<file path="src/rtl/mod_counter_pkg.sv">
// Shared constants and next-count helper for the modulo-N counter family.
package mod_counter_pkg;

  localparam int unsigned DEFAULT_MODULUS = 5;
  localparam int unsigned DEFAULT_WIDTH   = 3;

  typedef enum logic {
    DIR_DOWN = 1'b0,
    DIR_UP   = 1'b1
  } dir_e;

  // Wrapping modulo step; the caller guarantees value < modulus.
  function automatic int unsigned next_count(input int unsigned value,
                                             input dir_e        dir,
                                             input int unsigned modulus);
    if (dir == DIR_UP) begin
      return (value >= modulus - 1) ? 0 : value + 1;
    end
    return (value == 0) ? modulus - 1 : value - 1;
  endfunction

endpackage

</file>
<file path="src/rtl/modn_next_cell.sv">
// Combinational next-state, load range check and terminal-count (borrow/carry) logic.
module modn_next_cell
  import mod_counter_pkg::*;
#(
  parameter int unsigned MODULUS = DEFAULT_MODULUS,
  parameter int unsigned WIDTH   = DEFAULT_WIDTH
) (
  input  logic [WIDTH-1:0] count_i,
  input  logic             load_err_i,
  input  logic             en_i,
  input  logic             load_i,
  input  logic [WIDTH-1:0] load_val_i,
  input  logic             up_i,
  output logic [WIDTH-1:0] count_d_o,
  output logic             zero_d_o,
  output logic             load_err_d_o,
  output logic             borrow_o
);

  localparam logic [WIDTH-1:0] LAST = WIDTH'(MODULUS - 1);

  logic load_oor;
  logic terminal;
  dir_e dir;

  always_comb begin
    dir          = dir_e'(up_i);
    load_oor     = 32'(load_val_i) >= MODULUS;
    count_d_o    = count_i;
    load_err_d_o = load_err_i;

    if (load_i) begin
      if (load_oor) begin
        count_d_o    = LAST;
        load_err_d_o = 1'b1;
      end else begin
        count_d_o    = load_val_i;
        load_err_d_o = 1'b0;
      end
    end else if (en_i) begin
      count_d_o = WIDTH'(next_count(32'(count_i), dir, MODULUS));
    end

    // Zero is registered from the next value so it tracks Y with no lag.
    zero_d_o = (count_d_o == '0);
    terminal = (dir == DIR_UP) ? (count_i == LAST) : (count_i == '0);
    borrow_o = en_i & ~load_i & terminal;
  end

endmodule

</file>
<file path="src/rtl/mod5_down_counter_sync.sv">
// Synchronous modulo-MODULUS down counter with load, borrow, zero and load-error flags.
// Define MOD5_COUNTER_UPDOWN_EN to add the Up port (up/down counting, Borrow becomes carry when Up=1).
module mod5_down_counter_sync
  import mod_counter_pkg::*;
#(
  parameter int unsigned MODULUS = DEFAULT_MODULUS,
  parameter int unsigned WIDTH   = DEFAULT_WIDTH
) (
  input  logic             Clock,
  input  logic             Reset,
  input  logic             En,
  input  logic             Load,
  input  logic [WIDTH-1:0] LoadVal,
`ifdef MOD5_COUNTER_UPDOWN_EN
  input  logic             Up,
`endif
  output logic [WIDTH-1:0] Y,
  output logic             Borrow,
  output logic             Zero,
  output logic             LoadErr
);

  logic [WIDTH-1:0] count_q, count_d;
  logic             zero_q, zero_d;
  logic             load_err_q, load_err_d;
  logic             up;

`ifdef MOD5_COUNTER_UPDOWN_EN
  assign up = Up;
`else
  assign up = 1'b0;
`endif

  modn_next_cell #(
    .MODULUS (MODULUS),
    .WIDTH   (WIDTH)
  ) u_next (
    .count_i      (count_q),
    .load_err_i   (load_err_q),
    .en_i         (En),
    .load_i       (Load),
    .load_val_i   (LoadVal),
    .up_i         (up),
    .count_d_o    (count_d),
    .zero_d_o     (zero_d),
    .load_err_d_o (load_err_d),
    .borrow_o     (Borrow)
  );

  always_ff @(posedge Clock or posedge Reset) begin
    if (Reset) begin
      count_q    <= '0;
      zero_q     <= 1'b1;
      load_err_q <= 1'b0;
    end else begin
      count_q    <= count_d;
      zero_q     <= zero_d;
      load_err_q <= load_err_d;
    end
  end

  assign Y       = count_q;
  assign Zero    = zero_q;
  assign LoadErr = load_err_q;

endmodule

</file>
<file path="config.mk">
export PLATFORM = asap7
export DESIGN_NAME = mod5_down_counter_sync
export DESIGN_NICKNAME = d
export VERILOG_FILES = /design/src/rtl/mod_counter_pkg.sv /design/src/rtl/modn_next_cell.sv /design/src/rtl/mod5_down_counter_sync.sv
export SDC_FILE = /design/constraint.sdc
export NUM_CORES = 1
export LEC_CHECK = 0
export ABC_AREA = 1
export BUFFER_PORTS_ARGS = -buffer_cell BUFx2_ASAP7_75t_R
export CAP_MARGIN = 10
export CORE_AREA = 1 1 5.1 5.3
export CORNER = TC
export DETAILED_ROUTE_END_ITERATION = 16
export DIE_AREA = 0 0 6.1 6.3
export GPL_TIMING_DRIVEN = 0
export PLACE_DENSITY = 0.65
export SKIP_LAST_GASP = 1
export SYNTH_ARGS = -nofsm -noshare
export SYNTH_HDL_FRONTEND = slang
export SYNTH_SLANG_ARGS = --single-unit
</file>
<file path="constraint.sdc">
# times in ps, capacitances in fF
create_clock -name Clock -period 391 [get_ports Clock]
set_clock_uncertainty 5 [all_clocks]
set_input_delay 78.2 -clock Clock [delete_from_list [all_inputs] [get_ports Clock]]
set_output_delay 78.2 -clock Clock [all_outputs]
set_load 2 [all_outputs]
</file>
# Word-level counts from Yosys, hierarchy flattened
# Index checks and enable logic that the tools add are counted.
# classes
n_addsub,1
multipliers,0
div_mod_pow,0
n_lt_le_gt_ge,1
n_eq_ne,0
shift,0
muxes,8
bitwise,3
reduce_logical,2
# ops
cell,n
3-bit 2-to-1 mux,5
3-bit logical NOT,2
"3-bit >= comparator, second input constant",1
1-bit 2-to-1 mux,3
"3-bit by 1-bit subtractor with 3-bit output, second input constant",1
1-bit AND,2
1-bit inverter,1
# totals
ff_bits,5
latchBits,0
mem_bits_rw,0
romBits,0
inputBits,7
output_inout_bits,6
word_cells,18
mem_count,0

# Logic depth before layout (Yosys ltp)
# Gate-level depths: netlist of run 1.
# logic_depth
word_depth,6
mapped_depth,7
ltp_nobuf,6

# Cells and area by module
# From an unflattened synthesis of run 1, not the netlist that was laid out.
# hier_totals
cells_unflattened,61
hier_area_um2,6.721
# modules_own_cells
module,instances,cells_per_inst,area_each_um2,seq_area_each_um2
modn_next_cell,1,48,4.301,0.000
mod5_down_counter_sync,1,13,2.420,1.895

# Least setup slack after synthesis of run 1
# OpenSTA, ideal clock, no wires.
# synth_path
path_kind,input to output
startpoint,input Load
endpoint,output Borrow
arrival_time_ps,135.6
slack_ps,172.2
stages,4
n_path_buf,1
cell_sequence,BUFx6f > INVx4 > NAND2x2 > NOR2x1
# synth_between
elab_chain_cells,3
# synth_lines
item,line_no,source
"start, declared",mod5_down_counter_sync.sv:12,"input logic Load,"
1-bit inverter,modn_next_cell.sv:47,borrow_o = en_i & ~load_i & terminal;
1-bit AND (2 in a row),modn_next_cell.sv:47,
"end, declared",mod5_down_counter_sync.sv:18,"output logic Borrow,"
# No other way between the ends.

# Final worst setup path of run 1
# layout_path
startpoint,"register count_q[1], in the netlist Y[1]"
endpoint,output Borrow
# layout_between
elab_chain_cells,2
# layout_lines
item,line_no,source
"start, declared",mod5_down_counter_sync.sv:23,"logic [WIDTH-1:0] count_q, count_d;"
"start signal, assigned",mod5_down_counter_sync.sv:56,count_q <= count_d;
3-bit logical NOT,modn_next_cell.sv:46,terminal = (dir == DIR_UP) ? (count_i == LAST) : (count_i == '0);
1-bit AND,modn_next_cell.sv:47,
# No other way between the ends.

==> qor.csv, run 1 <==
stage,metric,value,unit
drt,DRC,0,
placement,Buffers on Ports,11,
critical_path,reg2reg setup slack,186,ps
logic_synthesis,top-count cell post-synth,INVx1,
job,max_cap viols,0,
floorplan,Die ar.,38.4,µm²
min_path,Hold WC Path Type,in2async,
logic_synthesis,total of warnings raised by yosys,1,
logic_synthesis,Synth top cells by count,"11 x INVx1, 5 x DFFASRHQNx1, 4 x NAND2x1, 4 x NOR2x1",
power,pwr dens,6830,nW/µm²
sta,Fmax achieved,3660,MHz
grt,total congestion overflow,0,
clock_network,CTS Root Cell,BUFx2,
floorplan,die width,6.10,µm
power,worst vdd ir,0.00116,V
final_layout,nets,69,
logic_synthesis,ys async rst share,100,%
clock_network,setup bufs post-CTS,0,
critical_path,worst r2r src,Y[0],
clock_network,register clock-pin slew on the reported worst setup and hold paths,12,ps
drt,Vias,374,
final_layout,antenna diode count,0,
grt,first-pass GRT wire length,141,µm
floorplan,num rows,15,
logic_synthesis,cell taking the most area after synthesis,DFFASRHQNx1,
clock_network,# H-tree levels,1,
status,status,finished clean,
final_layout,area growth from synthesis to layout,38.9,%
drt,M2 WL,27,µm
sta,TNS Setup,0,ps
logic_synthesis,Syn Area/Cell,0.131,µm²
critical_path,CP endpoint kind,output pin,
clock_network,CTS buffer count,3,
drt,WL final,79,µm
sta,Least-Margin Pin Slew,70.6,ps
placement,RePlAce Congestion,0.465,
floorplan,chip height,6.30,µm
drt,Routed M4 length,6,µm
final_layout,filler-free cell count of the finished design,91,
drt,topmost layer with routed signal wires,M5,
critical_path,kind of critical path,reg2out,
critical_path,r2r endpoint,Zero,
floorplan,Initial Util,33.6,%
critical_path,WP data arrival,190,ps
sta,Rel. slew slack,77.9,%
sta,RSZ-0062 raised after global routing,false,
floorplan,# IOs,13,
drt,Via density,4.11,
logic_synthesis,"Cell Area, Synth",5.51,µm²
sta,# setup viols final,0,
logic_synthesis,top area cells in the synthesized netlist,"DFFASRHQNx1 34%, INVx1 8.7%, NAND2x2 7.9%",
placement,DP Cell Count,87,
logic_synthesis,prevailing post-synth register cell,DFFASRHQNx1,
final_layout,share of layout cells above drive strength 1,42.6,%
clock_network,CTS tree,done,
logic_synthesis,synthesized instance count,42,
drt,DRT iter0 DRCs,0,
sta,fin crit share,69.9,%
logic_synthesis,Synth cell types,18,
critical_path,R2R cell count,6,
clock_network,hold_buf cts,0,
placement,Post-DP HPWL,75,µm
drt,WL M3,36,µm
clock_network,# clock sinks,5,
sta,Slew Limit Fails,0,
final_layout,final core utilization,46.7,%
critical_path,CP Launch Point,Y[1],
grt,largest net degree at the start of global routing,8,
clock_network,latest clock arrival within the worst-skew pair,35,ps
logic_synthesis,"flops & latches, synth",5,
logic_synthesis,sequential share of the synthesized area,34.4,%
critical_path,"Req. time, crit path",308,ps
critical_path,Startpoint Class,register,
clock_network,Clock Path Buffers,2,
sta,fin crit period,273,ps
drt,WL/cell,0.868,µm
sta,Final Hold Viols,0,
critical_path,critical path endpoint,Borrow,
critical_path,largest fanout on the critical path,4,
drt,Pre-antenna DRT Iters,1,
clock_network,CTS resizes,0,
grt,All-Layer GR Usage,3.03,%
logic_synthesis,share of the synthesized area in the top cell type,34.4,%
floorplan,core area,16.4,µm²
power,Pleak,4.60,nW
final_layout,# fillers,106,
grt,vias in the first global route,374,
drt,DRT antenna net count,0,
## cell usage in the layout (no fill, tap or decap)
cell / instances
AND2x2: 1
INVx1: 11
NAND3x1: 1
NAND2x2: 3
BUFx2: 15
NOR2x1: 4
XOR2x1: 1
TIEHIx1: 5
NOR2x2: 3
NAND3x2: 1
AO21x2: 1
AND3x1: 1
OAI21x1: 1
NAND2x1: 4
INVx4: 1
DFFASRHQNx1: 5
AOI21x1: 1
OAI22x1: 1
BUFx6f: 1
## final cells by class
class	instances	area (µm²)	area share, %
Buffer	1	0.146	1.90
Sequential cell	5	1.90	24.8
Clock buffer	4	0.292	3.81
Tie cell	5	0.219	2.86
Tap cell	30	0.875	11.4
Inverter	12	0.569	7.43
Timing Repair Buffer	11	0.802	10.5
Multi-Input combinational cell	23	2.86	37.3
## per-stage QoR
stage                     cell area, µm²  power, mW  hold WS, ps  setup slack [ps]
after floorplan                     5.69     0.0316         50.5               172
after global placement              7.36     0.0365         53.3               143
after detailed placement            7.36     0.0366         54.0               143
after CTS                           7.65     0.0527         45.3               117
after global routing                7.65     0.0542         45.2               111
final                               7.65     0.0523         45.1               118
## registers in the layout, indices dropped and copies added, names as in the netlist
| name | flops |
|---|---|
| Y | 3 |
| LoadErr | 1 |
| Zero | 1 |
## worst max-delay path, cell delays in order, from the launching register on
cell,delay [ps]
DFFASRHQNx1,84
NAND3x2,34
NOR2x1,13
BUFx2,23
## how the worst min path moves through the flow
stage,depth (start not counted),to,start
3_3_place_gp,1,LoadErr,LoadErr
4_1_cts,2,Y[0],Reset
2_1_floorplan,1,LoadErr,LoadErr
3_5_place_dp,1,LoadErr,LoadErr
5_1_grt,2,Y[0],Reset
6_report,2,Y[0],Reset
## power by group
part / switching, mW / internal, mW / total (mW)
combinational: 0.0103 / 0.00805 / 0.0183
sequential: 0.00328 / 0.0145 / 0.0178
clock: 0.00593 / 0.0102 / 0.0162
## logic make-up (layout without fill, tap and decap cells)
family	after synthesis	in the layout	synth area share [%]
AOI/OAI and AO/OA	4	4	8.73
DFF	5	5	34.4
xor gates and xnor gates	1	1	3.17
other	1	5	0.794
buffers and inverters	13	28	13.0
and+or+nand+nor	18	18	39.9
## metal layers
| metal | track usage, % | vias to the layer above |
|---|---|---|
| M7 | 0 | - |
| M6 | 0 | 0 |
| M5 | 2.83 | 0 |
| M4 | 1.15 | 15 |
| M3 | 5.37 | 20 |
| M2 | 5.69 | 190 |
| M1 | - | 149 |
(Power assumes the default switching activity.)
==> inputs of run 2 (changes only) <==
--- a/config.mk
+++ b/config.mk
@@ -5,7 +5,7 @@
 export SDC_FILE = /design/constraint.sdc
 export NUM_CORES = 1
 export LEC_CHECK = 0
-export ABC_AREA = 1
+export ABC_AREA = 0
 export BUFFER_PORTS_ARGS = -buffer_cell BUFx2_ASAP7_75t_R
 export CAP_MARGIN = 10
 export CORE_AREA = 1 1 5.1 5.3
@@ -13,7 +13,7 @@
 export DETAILED_ROUTE_END_ITERATION = 16
 export DIE_AREA = 0 0 6.1 6.3
 export GPL_TIMING_DRIVEN = 0
-export PLACE_DENSITY = 0.65
+export PLACE_DENSITY = 0.59
 export SKIP_LAST_GASP = 1
 export SYNTH_ARGS = -nofsm -noshare
 export SYNTH_HDL_FRONTEND = slang
==> constraint.sdc (replaced) <==
# times in ps, capacitances in fF
create_clock -name Clock -period 240 [get_ports Clock]
set_clock_uncertainty 5 [all_clocks]
set_input_delay 48 -clock Clock [delete_from_list [all_inputs] [get_ports Clock]]
set_output_delay 48 -clock Clock [all_outputs]
set_load 2 [all_outputs]
==> run 2 against run 1 <==
Synthesized area down 21%; synthesized cell count down 29%; first-iteration DRC count up 18; clock-buffer cell count unchanged; critical endpoint unchanged; largest power group unchanged.
==> qor.csv, run 2 <==
stage,metric,value,unit
sta,Final WS setup,7.76,ps
grt,All-Layer GR Usage,3.04,%
sta,Least-Margin Pin Slew,50.0,ps
final_layout,"commonest non-fill, non-tap cell in the layout",BUFx2,
critical_path,reg2reg setup slack,37,ps
sta,Slew Limit Fails,0,
logic_synthesis,"flops & latches, synth",5,
floorplan,Die ar.,38.4,µm²
final_layout,most frequent cells in the layout,"16 x BUFx2, 5 x DFFASRHQNx1, 5 x TIEHIx1, 5 x INVx1, 3 x NOR2x1",
grt,largest net degree at the start of global routing,6,
sta,RSZ-0062 raised after global routing,false,
critical_path,worst r2r src,Y[0],
critical_path,"slowest stage delay, CP",64,ps
floorplan,core area,16.4,µm²
grt,vias in the first global route,338,
clock_network,CTS tree,done,
job,max_cap viols,0,
floorplan,chip height,6.30,µm
critical_path,Startpoint Class,register,
drt,WL final,80,µm
clock_network,# clock sinks,5,
drt,Routed M4 length,9,µm
logic_synthesis,synthesized instance count,30,
drt,DRC,0,
final_layout,area growth from synthesis to layout,52.7,%
drt,Vias,321,
final_layout,Largest register FFs,3,
final_layout,final core utilization,40.7,%
logic_synthesis,Synth top cells by count,"5 x DFFASRHQNx1, 5 x INVx1, 3 x NOR2x1",
clock_network,CTS Root Cell,BUFx2,
grt,first-pass GRT wire length,140,µm
logic_synthesis,top area cells in the synthesized netlist,"DFFASRHQNx1 43%, NOR3x2 6.7%, NOR2x1 6.0%",
sta,TNS Setup,0,ps
grt,total congestion overflow,0,
critical_path,WP data arrival,179,ps
floorplan,die width,6.10,µm
final_layout,share of layout cells above drive strength 1,47.1,%
clock_network,register clock-pin slew on the reported worst setup and hold paths,12,ps
drt,DRT antenna net count,0,
final_layout,antenna diode count,0,
final_layout,# fillers,97,
critical_path,largest fanout on the critical path,2,
clock_network,# H-tree levels,1,
critical_path,"Req. time, crit path",187,ps
final_layout,nets,59,
sta,Final Hold Viols,0,
drt,DRT iter0 DRCs,18,
placement,Post-DP HPWL,68,µm
drt,WL/cell,0.988,µm
placement,RePlAce Congestion,0.457,
logic_synthesis,Syn Area/Cell,0.146,µm²
critical_path,kind of critical path,reg2out,
logic_synthesis,ys async rst share,100,%
clock_network,CTS resizes,0,
sta,fin crit share,96.8,%
placement,dpl ws,20.7,ps
drt,WL M3,35,µm
placement,Buffers on Ports,12,
critical_path,buffers and inverters on the worst path,1,
critical_path,R2R cell count,5,
clock_network,Clock Path Buffers,2,
sta,# setup viols final,0,
floorplan,# IOs,13,
sta,fin crit period,232,ps
placement,dpl cell area,6.30,µm²
logic_synthesis,"Cell Area, Synth",4.37,µm²
drt,Pre-antenna DRT Iters,3,
drt,Via density,3.96,
power,Pleak,4.01,nW
logic_synthesis,total of warnings raised by yosys,1,
critical_path,CP endpoint kind,output pin,
critical_path,"CP delay by family, top",flip-flops,
clock_network,CTS buffer count,3,
min_path,Hold WC Path Type,in2async,
final_layout,cell area after layout,6.68,µm²
power,pwr dens,12200,nW/µm²
logic_synthesis,sequential share of the synthesized area,43.3,%
status,status,finished clean,
logic_synthesis,prevailing post-synth register cell,DFFASRHQNx1,
sta,Fmax achieved,4310,MHz
floorplan,num rows,15,
clock_network,latest clock arrival within the worst-skew pair,35,ps
logic_synthesis,share of the synthesized area in the top cell type,43.3,%
power,worst vdd ir,0.00193,V
logic_synthesis,Synth cell types,17,
drt,topmost layer with routed signal wires,M5,
sta,Rel. slew slack,84.4,%
logic_synthesis,cell taking the most area after synthesis,DFFASRHQNx1,
critical_path,r2r endpoint,Zero,
floorplan,Initial Util,26.7,%
critical_path,Worst path slowest cell,DFFASRHQNx1,
critical_path,critical path cell sequence,NAND2x1 > NOR2x1 > AND3x1 > BUFx2,
drt,M2 WL,27,µm
run 2: through the flow:
| stage | hold slack [ps] | power, mW | cells |
|---|---|---|---|
| 6_report | 14.1 | 0.0812 | 81 |
| 5_1_grt | 14.7 | 0.0845 | 81 |
| 4_1_cts | 14.3 | 0.0817 | 81 |
| 3_5_place_dp | 52.4 | 0.0543 | 76 |
| 3_3_place_gp | 51.9 | 0.0542 | 76 |
| 2_1_floorplan | 33.1 | 0.0460 | 34 |
run 2: area by class of cell:
class / count / area, µm² / share of cell area [%]
multi-input combinational: 16 / 1.92 / 28.8
sequential: 5 / 1.90 / 28.4
timing repair buffer: 13 / 0.962 / 14.4
tap: 30 / 0.875 / 13.1
inverter: 7 / 0.365 / 5.46
clock buffer: 4 / 0.292 / 4.37
tie: 5 / 0.219 / 3.28
buffer: 1 / 0.146 / 2.18
run 2: per-layer routing:
| metal | vias up | global-route usage, % |
|---|---|---|
| M7 | - | 0 |
| M2 | 164 | 5.88 |
| M4 | 8 | 1.72 |
| M1 | 129 | - |
| M6 | 0 | 0 |
| M3 | 20 | 4.96 |
| M5 | 0 | 2.72 |
run 2: worst reg2reg max path: stages (launching register included):
cell         delay (ps)
DFFASRHQNx1          64
NAND2x1              24
NOR2x1               15
AO222x2              44
BUFx6f               20
NOR3x2               12
run 2: worst max-delay path by stage:
stage / start / end / slack (ps) / cells past startpoint
after detailed placement: Y[0] / Zero / 21 / 5
after global placement: Y[0] / Zero / 22 / 5
after CTS: Y[0] / Borrow / 8 / 4
after floorplan: Y[0] / Zero / 30 / 5
after global routing: Y[0] / Borrow / 2 / 4
final: Y[0] / Borrow / 8 / 4
run 2: timing repair:
| item | in CTS | in global routing |
|---|---|---|
| hold buffers | 0 | 0 |
| endpoints found under the setup margin | 1 | 0 |
| setup buffers | 1 | 0 |
run 2: logic make-up after synthesis:
group	after synthesis	synth area share, %
buffers and inverters	8	11.7
flip-flops	5	43.3
AO/OA/AOI/OAI	6	16.0
AND/OR/NAND/NOR	9	24.0
XOR/XNOR	1	4.00
other	1	1.00
run 2: power breakdown:
group | internal (mW) | switching [mW]
Clock | 0.0167 | 0.00990
Combinational | 0.0132 | 0.0146
Sequential | 0.0238 | 0.00305
Total | 0.0536 | 0.0276
==> inputs of run 3 (changes only) <==
--- a/config.mk
+++ b/config.mk
@@ -13,8 +13,9 @@
 export DETAILED_ROUTE_END_ITERATION = 16
 export DIE_AREA = 0 0 6.1 6.3
 export GPL_TIMING_DRIVEN = 0
-export PLACE_DENSITY = 0.59
+export PLACE_DENSITY = 0.55
 export SKIP_LAST_GASP = 1
+export SLEW_MARGIN = 0
 export SYNTH_ARGS = -nofsm -noshare
 export SYNTH_HDL_FRONTEND = slang
 export SYNTH_SLANG_ARGS = --single-unit
==> run 3 against run 2 <==
Clock power down 2%; die area unchanged; clock-buffer cell count unchanged; worst hold slack better by 0.42 ps; non-clock buffer count unchanged; critical path depth unchanged; maximum frequency up 1.4%; core utilization unchanged; global-route usage down 0.19 points; setup slack better by 3.2 ps; power down 0.70%; sequential power about the same; critical path type unchanged; critical endpoint unchanged; highest routed layer unchanged.
==> qor.csv, run 3 (synthesis gave the netlist of run 2 again) <==
stage,metric,value,unit
sta,hold_ws,14.5,ps
final_layout,nets,59,
floorplan,die width,6.10,µm
power,pwr dens,12100,nW/µm²
sta,fin crit share,95.4,%
drt,M2 WL,22,µm
job,max_cap viols,0,
grt,All-Layer GR Usage,2.85,%
critical_path,Startpoint Class,register,
placement,RePlAce Congestion,0.457,
min_path,Hold WC Path Type,in2async,
power,Pleak,4.01,nW
floorplan,core area,16.4,µm²
sta,# setup viols final,0,
final_layout,Seq. cell area,1.90,µm²
placement,dpl ws,21.3,ps
floorplan,# IOs,13,
critical_path,largest fanout on the critical path,2,
drt,WL M3,28,µm
drt,Via density,3.88,
floorplan,chip height,6.30,µm
clock_network,register clock-pin slew on the reported worst setup and hold paths,12,ps
final_layout,area growth from synthesis to layout,52.7,%
clock_network,latest clock arrival within the worst-skew pair,35,ps
sta,Fmax achieved,4370,MHz
sta,RSZ-0062 raised after global routing,false,
final_layout,share of layout cells above drive strength 1,47.1,%
grt,vias in the first global route,362,
drt,WL/cell,0.864,µm
grt,largest net degree at the start of global routing,6,
drt,WL final,70,µm
clock_network,CTS Root Cell,BUFx2,
critical_path,Worst path slowest cell,DFFASRHQNx1,
drt,Vias,314,
clock_network,CTS buffer count,3,
final_layout,antenna diode count,0,
drt,Routed M4 length,7,µm
drt,Pre-antenna DRT Iters,2,
grt,total congestion overflow,0,
final_layout,most frequent cells in the layout,"16 x BUFx2, 5 x DFFASRHQNx1, 5 x TIEHIx1, 5 x INVx1, 3 x NOR2x1",
critical_path,"slowest stage delay, CP",64,ps
drt,DRT iter0 DRCs,1,
floorplan,num rows,15,
clock_network,hold_buf cts,0,
final_layout,"commonest non-fill, non-tap cell in the layout",BUFx2,
final_layout,Largest register FFs,3,
critical_path,critical path cell sequence,NAND2x1 > NOR2x1 > AND3x1 > BUFx2,
sta,fin crit period,229,ps
power,worst vdd ir,0.00396,V
grt,first-pass GRT wire length,133,µm
sta,Slew Limit Fails,0,
sta,Least-Margin Pin Slew,52.2,ps
sta,TNS Setup,0,ps
sta,Final Hold Viols,0,
sta,Rel. slew slack,83.7,%
clock_network,CTS resizes,0,
critical_path,"Req. time, crit path",187,ps
clock_network,Clock Path Buffers,2,
critical_path,CP endpoint kind,output pin,
floorplan,Die ar.,38.4,µm²
floorplan,Initial Util,26.7,%
placement,Buffers on Ports,12,
drt,DRC,0,
critical_path,R2R cell count,5,
critical_path,WP data arrival,176,ps
drt,DRT antenna net count,0,
status,status,finished clean,
critical_path,kind of critical path,reg2out,
clock_network,CTS tree,done,
clock_network,# H-tree levels,1,
final_layout,area used by multi-input combinational logic,1.92,µm²
final_layout,# fillers,97,
clock_network,# clock sinks,5,
sta,Final WS setup,10.9,ps
placement,Post-DP HPWL,63.8,µm
-- run 3: where the power goes --
part           total, mW  switching (mW)  leakage, nW  internal, mW
combinational     0.0277          0.0145         2.90        0.0132
clock             0.0261         0.00945        0.273        0.0166
sequential        0.0269         0.00310        0.840        0.0238
-- run 3: what timing repair did --
action,4_1_cts,5_1_grt
endpoints found under the setup margin,1,1
setup buffers,1,0
pin swaps,0,1
-- run 3: stage by stage --
stage / total power, mW / std cells / utilization, % / area (µm²)
floorplan: 0.0460 / 34 / - / 4.55
global placement: 0.0543 / 76 / 38.4 / 6.30
detailed placement: 0.0541 / 76 / 38.4 / 6.30
CTS: 0.0814 / 81 / 40.7 / 6.68
global route: 0.0842 / 81 / 40.7 / 6.68
finish: 0.0806 / 81 / 40.7 / 6.68
-- run 3: final timing paths --
check                                 from       to  slack, ps
worst max-delay path                  Y[0]   Borrow         11
worst min-delay path                 Reset     Y[0]         15
worst max register to register        Y[0]     Zero         41
worst min register to register     LoadErr  LoadErr         63
max in group asynchronous            Reset     Zero        185
min in group Clock              LoadVal[2]     Y[2]         36
-- run 3: area by class of cell --
class	instances	share of cell area, %
inverter	7	5.46
multi-input combinational	16	28.8
sequential	5	28.4
timing repair buffer	13	14.4
clock buffer	4	4.37
tie	5	3.28
buffer	1	2.18
tap	30	13.1
-- run 3: layer usage --
layer / global-route usage (%) / part of all wire (%)
M7: 0 / 0
M6: 0 / 0
M5: 2.94 / 16
M4: 2.06 / 10
M3: 4.48 / 40
M2: 4.97 / 31
-- run 3: critical path: cells and delay by family (launching register included) --
| family | cells | cell delay (ps) |
|---|---|---|
| buffers and inverters | 1 | 21 |
| AND/OR/NAND/NOR | 3 | 56 |
| flip-flops | 1 | 64 |
